--- src/rtl/pattern_scan_if.sv ---
// Job request / result bus between two requesters, the downstream result
// consumer and pattern_scan_ctrl.
interface pattern_scan_if #(
  parameter int WORD_W = 16,
  parameter int CNT_W  = 5
);
  logic [1:0]        req_valid;
  logic [WORD_W-1:0] req_data0;
  logic [WORD_W-1:0] req_data1;
  logic [1:0]        req_ovl;
  logic [1:0]        req_ready;
  logic              res_valid;
  logic              res_ready;
  logic              res_id;
  logic [CNT_W-1:0]  res_count;
  logic              res_hit;
  logic              busy;

  modport master (
    output req_valid, req_data0, req_data1, req_ovl, res_ready,
    input  req_ready, res_valid, res_id, res_count, res_hit, busy
  );

  modport slave (
    input  req_valid, req_data0, req_data1, req_ovl, res_ready,
    output req_ready, res_valid, res_id, res_count, res_hit, busy
  );
endinterface

--- src/rtl/pattern_scan_ctrl.sv ---
// Round-robin scheduler feeding one serial pattern detector from two
// requesters, returning the per-word match count on a valid/ready port.
module pattern_scan_ctrl #(
  parameter int               WORD_W  = 16,
  parameter int               PAT_W   = 5,
  parameter logic [PAT_W-1:0] PATTERN = 5'b10101,
  parameter int               CNT_W   = 5
) (
  input logic           clk,
  input logic           rst,
  pattern_scan_if.slave bus
);

  localparam int FILL_W = $clog2(PAT_W + 1);
  localparam int BIT_W  = $clog2(WORD_W);
  localparam logic [FILL_W-1:0] FILL_FULL = FILL_W'(PAT_W);
  localparam logic [BIT_W-1:0]  LAST_BIT  = BIT_W'(WORD_W - 1);

  typedef enum logic [1:0] {IDLE, SHIFT, DONE} state_e;

  state_e             state_q, state_d;
  logic               rr_q, rr_d;
  logic               id_q, id_d;
  logic               ovl_q, ovl_d;
  logic [WORD_W-1:0]  data_q, data_d;
  logic [PAT_W-1:0]   hist_q, hist_d;
  logic [FILL_W-1:0]  fill_q, fill_d;
  logic [BIT_W-1:0]   bit_q, bit_d;
  logic [CNT_W-1:0]   count_q, count_d;
  logic               hit_q, hit_d;
  logic               res_valid_q, res_valid_d;
  logic               busy_q, busy_d;

  logic               grant;
  logic               winner;
  logic [PAT_W-1:0]   hist_n;
  logic [FILL_W-1:0]  fill_n;
  logic               match;

  always_comb begin
    state_d     = state_q;
    rr_d        = rr_q;
    id_d        = id_q;
    ovl_d       = ovl_q;
    data_d      = data_q;
    hist_d      = hist_q;
    fill_d      = fill_q;
    bit_d       = bit_q;
    count_d     = count_q;
    hit_d       = hit_q;
    res_valid_d = res_valid_q;
    busy_d      = busy_q;
    grant       = 1'b0;
    winner      = 1'b0;

    // data_q shifts left each SHIFT cycle, so its MSB is always the next bit
    hist_n = {hist_q[PAT_W-2:0], data_q[WORD_W-1]};
    fill_n = (fill_q == FILL_FULL) ? fill_q : fill_q + 1'b1;
    match  = (fill_n == FILL_FULL) && (hist_n == PATTERN);

    case (state_q)
      IDLE: begin
        if (bus.req_valid != 2'b00) begin
          grant   = 1'b1;
          winner  = (bus.req_valid == 2'b11) ? rr_q : bus.req_valid[1];
          rr_d    = ~winner;
          id_d    = winner;
          data_d  = winner ? bus.req_data1 : bus.req_data0;
          ovl_d   = bus.req_ovl[winner];
          hist_d  = '0;
          fill_d  = '0;
          bit_d   = '0;
          count_d = '0;
          hit_d   = 1'b0;
          busy_d  = 1'b1;
          state_d = SHIFT;
        end
      end
      SHIFT: begin
        hist_d = hist_n;
        fill_d = fill_n;
        data_d = data_q << 1;
        bit_d  = bit_q + 1'b1;
        if (match) begin
          if (count_q != '1) count_d = count_q + 1'b1;
          // non-overlapping mode needs a full fresh window for the next hit
          if (!ovl_q) fill_d = '0;
        end
        hit_d = (count_d != '0);
        if (bit_q == LAST_BIT) begin
          res_valid_d = 1'b1;
          state_d     = DONE;
        end
      end
      DONE: begin
        if (bus.res_ready) begin
          res_valid_d = 1'b0;
          busy_d      = 1'b0;
          state_d     = IDLE;
        end
      end
      default: state_d = IDLE;
    endcase
  end

  always_ff @(posedge clk or negedge rst) begin
    if (!rst) begin
      state_q     <= IDLE;
      rr_q        <= 1'b0;
      id_q        <= 1'b0;
      ovl_q       <= 1'b0;
      data_q      <= '0;
      hist_q      <= '0;
      fill_q      <= '0;
      bit_q       <= '0;
      count_q     <= '0;
      hit_q       <= 1'b0;
      res_valid_q <= 1'b0;
      busy_q      <= 1'b0;
    end else begin
      state_q     <= state_d;
      rr_q        <= rr_d;
      id_q        <= id_d;
      ovl_q       <= ovl_d;
      data_q      <= data_d;
      hist_q      <= hist_d;
      fill_q      <= fill_d;
      bit_q       <= bit_d;
      count_q     <= count_d;
      hit_q       <= hit_d;
      res_valid_q <= res_valid_d;
      busy_q      <= busy_d;
    end
  end

  // Accept pulse coincides with the IDLE cycle that sees the request; held
  // low while reset is asserted so a parked request is never acknowledged.
  assign bus.req_ready = (grant && rst) ? (winner ? 2'b10 : 2'b01) : 2'b00;
  assign bus.res_valid = res_valid_q;
  assign bus.res_id    = id_q;
  assign bus.res_count = count_q;
  assign bus.res_hit   = hit_q;
  assign bus.busy      = busy_q;

endmodule
--- src/flat_wrapper.sv ---
// flat-port wrapper written by rule: the top's interface ports become plain ports
module pattern_scan_ctrl_flat 
#(
  parameter int               WORD_W  = 16,
  parameter int               PAT_W   = 5,
  parameter logic [PAT_W-1:0] PATTERN = 5'b10101,
  parameter int               CNT_W   = 5
)
  (clk, rst, bus_req_valid, bus_req_data0, bus_req_data1, bus_req_ovl, bus_res_ready, bus_req_ready, bus_res_valid, bus_res_id, bus_res_count, bus_res_hit, bus_busy);
  pattern_scan_if #(.WORD_W(WORD_W), .CNT_W(CNT_W)) bus_i ();
  input logic clk;
  input logic rst;
  input wire logic [$bits(bus_i.req_valid)-1:0] bus_req_valid;
  input wire logic [$bits(bus_i.req_data0)-1:0] bus_req_data0;
  input wire logic [$bits(bus_i.req_data1)-1:0] bus_req_data1;
  input wire logic [$bits(bus_i.req_ovl)-1:0] bus_req_ovl;
  input wire logic [$bits(bus_i.res_ready)-1:0] bus_res_ready;
  output wire logic [$bits(bus_i.req_ready)-1:0] bus_req_ready;
  output wire logic [$bits(bus_i.res_valid)-1:0] bus_res_valid;
  output wire logic [$bits(bus_i.res_id)-1:0] bus_res_id;
  output wire logic [$bits(bus_i.res_count)-1:0] bus_res_count;
  output wire logic [$bits(bus_i.res_hit)-1:0] bus_res_hit;
  output wire logic [$bits(bus_i.busy)-1:0] bus_busy;
  assign bus_i.req_valid = bus_req_valid;
  assign bus_i.req_data0 = bus_req_data0;
  assign bus_i.req_data1 = bus_req_data1;
  assign bus_i.req_ovl = bus_req_ovl;
  assign bus_i.res_ready = bus_res_ready;
  assign bus_req_ready = bus_i.req_ready;
  assign bus_res_valid = bus_i.res_valid;
  assign bus_res_id = bus_i.res_id;
  assign bus_res_count = bus_i.res_count;
  assign bus_res_hit = bus_i.res_hit;
  assign bus_busy = bus_i.busy;
  pattern_scan_ctrl #(.WORD_W(WORD_W), .PAT_W(PAT_W), .PATTERN(PATTERN), .CNT_W(CNT_W)) u_core (.clk(clk), .rst(rst), .bus(bus_i));
endmodule
--- config.mk ---
export PLATFORM = ihp-sg13g2
export DESIGN_NAME = pattern_scan_ctrl_flat
export DESIGN_NICKNAME = d
export VERILOG_FILES = /design/src/rtl/pattern_scan_if.sv /design/src/rtl/pattern_scan_ctrl.sv /design/src/flat_wrapper.sv
export SDC_FILE = /design/constraint.sdc
export NUM_CORES = 1
export LEC_CHECK = 0
export ABC_AREA = 0
export BUFFER_PORTS_ARGS = -buffer_cell sg13g2_buf_4
export CORE_MARGIN = 20
export CORE_UTILIZATION = 59
export CTS_CLUSTER_SIZE = 7
export DETAILED_ROUTE_END_ITERATION = 12
export GPL_ROUTABILITY_DRIVEN = 0
export PLACE_DENSITY_LB_ADDON = 0.2
export SLEW_MARGIN = 10
export SYNTH_ARGS = -nofsm -noshare
export SYNTH_HDL_FRONTEND = slang
export SYNTH_SLANG_ARGS = --single-unit
export TNS_END_PERCENT = 5
--- constraint.sdc ---
create_clock -name clk -period 1.8 [get_ports clk]
set_clock_uncertainty 0.2 [all_clocks]
set_input_delay 0.09 -clock clk [delete_from_list [all_inputs] [get_ports clk]]
set_output_delay 0.09 -clock clk [all_outputs]
set_load 0.02 [all_outputs]
==> run metrics, run 1 <==
status=complete, no violations; via count=2117; Worst-Margin Slew=0.330 ns; CTS Buf Count=9; core box area=0.00602 mm²; Synthesis Warnings=1; max frequency=607 MHz; Top Layer Used=Metal4; vias per cell=6.34; Placed Area=0.00448 mm²; root buffer cell=buf_4; drc violations=0; critical path class=reg -> reg; ratio of cells with drive above 1 in the final layout=0.192; Crit path arrival time=1.53 ns; fill count=198; Pins Over Slew Limit=0; io pins=50; Metal2 wire length=4560 µm; sequential area share after synthesis=0.518; area delta synth->final=37.4%; mapped cell area=0.00378 mm²; Pleak=101 nW; Final ANT Viol Nets=0; DR WL/cell=26.2 µm; commonest cells after routing, fill and taps aside=buf_4 (58), a21oi_1 (40), dfrbpq_1 (40); largest net degree at the start of global routing=9; initial core utilization=0.628; final net count=375; IO buf count=49; die width=120 µm; final setup fails=0; TritonRoute pass-1 iters=4; die area=0.0144 mm²; tap cells=0; commonest non-fill, non-tap cell in the layout=buf_4; Util after Layout=0.863; vias in the first global route=2120; max-fanout violation count=0; R2R Setup Slk=0.15 ns; worst-path fanout max=7; Tcrit/Tclk final=0.916; setup TNS=0 ns; worst hold margin=0.0495 ns; Power, Total=3.23 mW; H-tree depth=3; GRT Residual Overflow=0; diode count=0; Metal4 routed WL=525 µm; syn nets=269; initial antenna violation count=0; Max IR drop VDD=4.19 mV; first-pass GRT wire length=13700 µm; clock slew at reported path FFs=0.04 ns; #FFs+latches synth=40; critical path launch point type=flip-flop; hold crit path type=in -> reg; Power Density=622 mW/mm²; TritonCTS Sinks=40; dpl hpwl=5850 µm; final instance area=0.00520 mm²; Total GRT Usage=0.0879; syn_area_per_cell=16.4 µm²; DRT iter0 DRCs=173; CTS tree=done; Reg-to-Reg Start=u_core.rr_q$_DFFE_PN0P_; RSZ-0062 raised after global routing=false; Max-slew headroom=0.868; Hold Crit Start=bus_req_valid[1]; crit path launch=u_core.rr_q$_DFFE_PN0P_; Hold Fails Final Rpt=0; worst skew pair latency=0.22 ns; Die Y=120 µm; min cycle time layout=1.65 ns; CP required=1.69 ns; # rows=20; Crit. End Element=flip-flop; Netlist cell types=30; final wirelength=8770 µm; Clock Path Buffers=2; Post-Syn Instances=230; Max-cap violations=0; Metal3 wire len=3680 µm
## worst max-delay path, cell delays in order, from the launching register on
cell and delay, ns:
dfrbpq_1 0.20, nand2b_1 0.15, and2_2 0.20, buf_1 0.18, a21oi_1 0.09, dlygate4sd3_1 0.40
o21ai_1 0.10
## synthesized netlist by cell type
library cell | instances | area share
buf_4 | 2 | 0.0077
buf_2 | 6 | 0.014
or2_1 | 1 | 0.0024
or3_1 | 2 | 0.0067
dfrbpq_1 | 40 | 0.52
nor3_1 | 8 | 0.019
nand2b_1 | 3 | 0.0072
and2_1 | 4 | 0.0096
a221oi_1 | 2 | 0.0077
a21o_1 | 1 | 0.0034
nand2_1 | 9 | 0.017
nand4_1 | 1 | 0.0029
nand3_1 | 5 | 0.012
inv_1 | 25 | 0.036
o21ai_1 | 25 | 0.060
or4_1 | 1 | 0.0038
and4_1 | 4 | 0.015
buf_8 | 4 | 0.025
and3_2 | 1 | 0.0034
a22oi_1 | 20 | 0.057
mux2_1 | 3 | 0.014
xnor2_1 | 1 | 0.0038
nor2b_2 | 1 | 0.0034
nor4_2 | 1 | 0.0058
nor2_1 | 7 | 0.013
and3_1 | 3 | 0.010
a21oi_1 | 40 | 0.096
nand2b_2 | 1 | 0.0038
nand3b_1 | 2 | 0.0067
buf_1 | 7 | 0.013
## stage by stage
stage / instances / setup slack, ns
floorplan: 230 / 0.637
CTS: 334 / 0.138
global route: 334 / 0.0433
detailed placement: 289 / 0.447
finish: 334 / 0.152
global placement: 289 / 0.522
## area by class of cell
type / instances / area, µm² / area share
Clock buffer: 9 / 131 / 0.0251
Sequential cell: 40 / 1960 / 0.377
Inverter: 25 / 136 / 0.0262
Timing Repair Buffer: 114 / 1510 / 0.291
Multi-Input combinational cell: 146 / 1460 / 0.281
## kinds of logic (layout without fill, tap and decap cells)
kind of cell | after synthesis | after routing | synth area share
mux | 3 | 3 | 0.0144
simple gates | 54 | 54 | 0.143
flops | 40 | 40 | 0.518
compound gates | 88 | 88 | 0.224
buf+inv | 44 | 148 | 0.0964
xor+xnor | 1 | 1 | 0.00384
## sequential cells by signal, indices dropped and copies added, names as in the netlist, 2 cells and up
signal / flops
u_core.data_q: 16
u_core.bus.res_count: 5
u_core.bit_q: 4
u_core.hist_q: 4
u_core.fill_q: 3
u_core.state_q: 2
## final timing paths
path,endpoint,cells past startpoint
setup / recovery,u_core.data_q[11]$_DFFE_PN0P_,6
setup reg to reg,u_core.data_q[11]$_DFFE_PN0P_,6
hold reg to reg,u_core.bit_q[1]$_DFFE_PN0P_,2
max in group asynchronous,u_core.fill_q[0]$_DFFE_PN0P_,4
min in group asynchronous,u_core.bit_q[3]$_DFFE_PN0P_,2
hold / removal,u_core.bit_q[2]$_DFFE_PN0P_,4
## report_power, final
part	switching, mW	internal [mW]
Clock	0.199	0.183
Combinational	0.528	0.482
Sequential	0.159	1.68
Total	0.885	2.35
## what timing repair did
item                                    4_1_cts  5_1_grt
hold buffers                                 36        0
gates resized for setup                       0        1
endpoints found under the hold margin        21        0
endpoints found under the setup margin        0        1
setup buffers                                 0        0
## per-layer routing
| layer | vias up | global-route usage |
|---|---|---|
| Metal2 | 982 | 0.232 |
| Metal5 | - | 0 |
| Metal4 | 0 | 0.00773 |
| Metal1 | 1052 | - |
| Metal3 | 83 | 0.127 |
Power figures use the tool's default switching activity.
==> run 2, diff against run 1 <==
--- a/config.mk
+++ b/config.mk
@@ -12,7 +12,7 @@
 export CTS_CLUSTER_SIZE = 7
 export DETAILED_ROUTE_END_ITERATION = 12
 export GPL_ROUTABILITY_DRIVEN = 0
-export PLACE_DENSITY_LB_ADDON = 0.2
+export PLACE_DENSITY_LB_ADDON = 0.3
 export SLEW_MARGIN = 10
 export SYNTH_ARGS = -nofsm -noshare
 export SYNTH_HDL_FRONTEND = slang
==> constraint.sdc (replaced) <==
create_clock -name clk -period 1.8 [get_ports clk]
set_clock_uncertainty 0.2 [all_clocks]
set_input_delay 0.09 -clock clk [delete_from_list [all_inputs] [get_ports clk]]
set_output_delay 0.09 -clock clk [all_outputs]
set_load 0.01 [all_outputs]
==> run 2 against run 1 <==
Effect of this change: cell count decreased by 0.30%; sequential share of layout area grew 0.066 points; sequential power hardly changed; hold slack gained 0.042 ns; clock-buffer cell count stayed put; via count rose by 1.1%; register-to-register slack got worse by 0.07 ns; critical path type unchanged; largest cell class unchanged; highest routed layer is now Metal5.
==> run metrics, run 2 (synthesized netlist as in run 1, its figures left out) <==
io pins=50; CP required=1.68 ns; vias per cell=6.43; Max-cap violations=0; Max IR drop VDD=6.48 mV; dpl ws=0.491 ns; largest net degree at the start of global routing=9; Hold Fails Final Rpt=0; min cycle time layout=1.72 ns; RSZ-0062 raised after global routing=false; fill count=182; Reg-to-Reg Start=u_core.rr_q$_DFFE_PN0P_; setup bufs post-CTS=0; cells on worst reg2reg path=6; vias in the first global route=2170; Die Y=120 µm; CTS tree=done; drc violations=0; H-tree depth=3; status=complete, no violations; tap cells=0; largest register by flop count=u_core.data_q; final setup fails=0; final instance area=0.00519 mm²; critical path class=reg -> reg; diode count=0; Total GRT Usage=0.0932; Clock Path Buffers=2; TritonCTS Sinks=40; Setup crit end=u_core.data_q[9]$_DFFE_PN0P_; ratio of cells with drive above 1 in the final layout=0.189; Slowest-stage cell, CP=dlygate4sd3_1; Placed Area=0.00447 mm²; clock slew at reported path FFs=0.04 ns; Max-slew headroom=0.803; dpl hpwl=5760 µm; via count=2141; number of flip-flops in the largest register=16; TritonRoute pass-1 iters=5; die width=120 µm; root buffer cell=buf_4; initial antenna violation count=0; Tcrit/Tclk final=0.956; DR WL/cell=27.5 µm; commonest non-fill, non-tap cell in the layout=buf_4; CP bufs+invs=2; Crit. End Element=flip-flop; CTS Buf Count=9; worst skew pair latency=0.23 ns; worst r2r dst=u_core.data_q[9]$_DFFE_PN0P_; Pins Over Slew Limit=0; Crit path largest cell delay=0.40 ns; Power Density=623 mW/mm²; GRT Residual Overflow=0; hold crit path type=in -> reg; Pleak=105 nW; family with the most delay on the worst path=buffers and inverters; # rows=20; max-fanout violation count=0; max frequency=581 MHz; critical path launch point type=flip-flop; worst-path fanout max=8; Crit path arrival time=1.60 ns; R2R Setup Slk=0.08 ns; final wirelength=9160 µm; # resized after CTS=0; initial core utilization=0.628; worst path cell trace=nand2b_1 -> and2_1 -> buf_1 -> a21oi_1 -> dlygate4sd3_1 -> o21ai_1; area delta synth->final=37.2%; final net count=374; Final ANT Viol Nets=0; Worst-Margin Slew=0.494 ns; commonest cells after routing, fill and taps aside=buf_4 (58), a21oi_1 (40), dfrbpq_1 (40); first-pass GRT wire length=14400 µm; IO buf count=49; die area=0.0144 mm²; stages on the worst setup path=6; crit path launch=u_core.rr_q$_DFFE_PN0P_; core box area=0.00602 mm²; post-layout worst setup margin=0.0801 ns; DRT iter0 DRCs=244; setup TNS=0 ns
-- run 2: final cells by class --
cell class              instances  area [µm²]  share of cell area
repair buffers                113        1500               0.290
flip-flops and latches         40        1960               0.378
clock buffers                   9         131              0.0252
inverters                      25         136              0.0262
multi-input cells             146        1460               0.281
-- run 2: timing repair --
item,4_1_cts,5_1_grt
hold buffers,36,0
setup endpoints to repair,0,0
endpoints found under the hold margin,23,0
-- run 2: worst min-delay path by stage --
stage | startpoint | end | slack [ns] | cells after the start
after global placement | bus_res_ready | u_core.state_q[1]$_DFFE_PN0P_ | 0.05 | 2
after floorplan | bus_res_ready | u_core.state_q[1]$_DFFE_PN0P_ | -0.03 | 1
after CTS | bus_req_valid[0] | u_core.bit_q[0]$_DFFE_PN0P_ | 0.06 | 4
after global routing | bus_req_valid[0] | u_core.fill_q[2]$_DFFE_PN0P_ | 0.1 | 5
after detailed placement | bus_res_ready | u_core.state_q[1]$_DFFE_PN0P_ | 0.05 | 2
final | bus_req_valid[0] | u_core.fill_q[2]$_DFFE_PN0P_ | 0.09 | 5
-- run 2: tightest hold or removal path, cell delays in order --
cell	delay, ns
buf_4	0.08
nor3_1	0.06
nor3_1	0.13
xnor2_1	0.10
nor3_1	0.03
-- run 2: power by group --
part / internal, mW / switching (mW)
Clock: 0.183 / 0.199
Sequential: 1.68 / 0.170
Combinational: 0.484 / 0.512
-- run 2: routing by layer --
layer   track usage  vias up  wire length, µm
Metal1            -     1047                -
Metal2        0.252      962             4690
Metal3        0.125      127             3540
Metal4       0.0155        5              912
Metal5            0        -               19
-- run 2: through the flow --
stage / utilization / power (mW) / hold slack (ns) / instances
global placement: 0.742 / 2.66 / 0.0528 / 288
CTS: 0.861 / 3.17 / 0.0631 / 333
global route: 0.861 / 3.38 / 0.0992 / 333
detailed placement: 0.742 / 2.70 / 0.0524 / 288
floorplan: - / 2.45 / -0.0290 / 230
finish: 0.861 / 3.23 / 0.0912 / 333
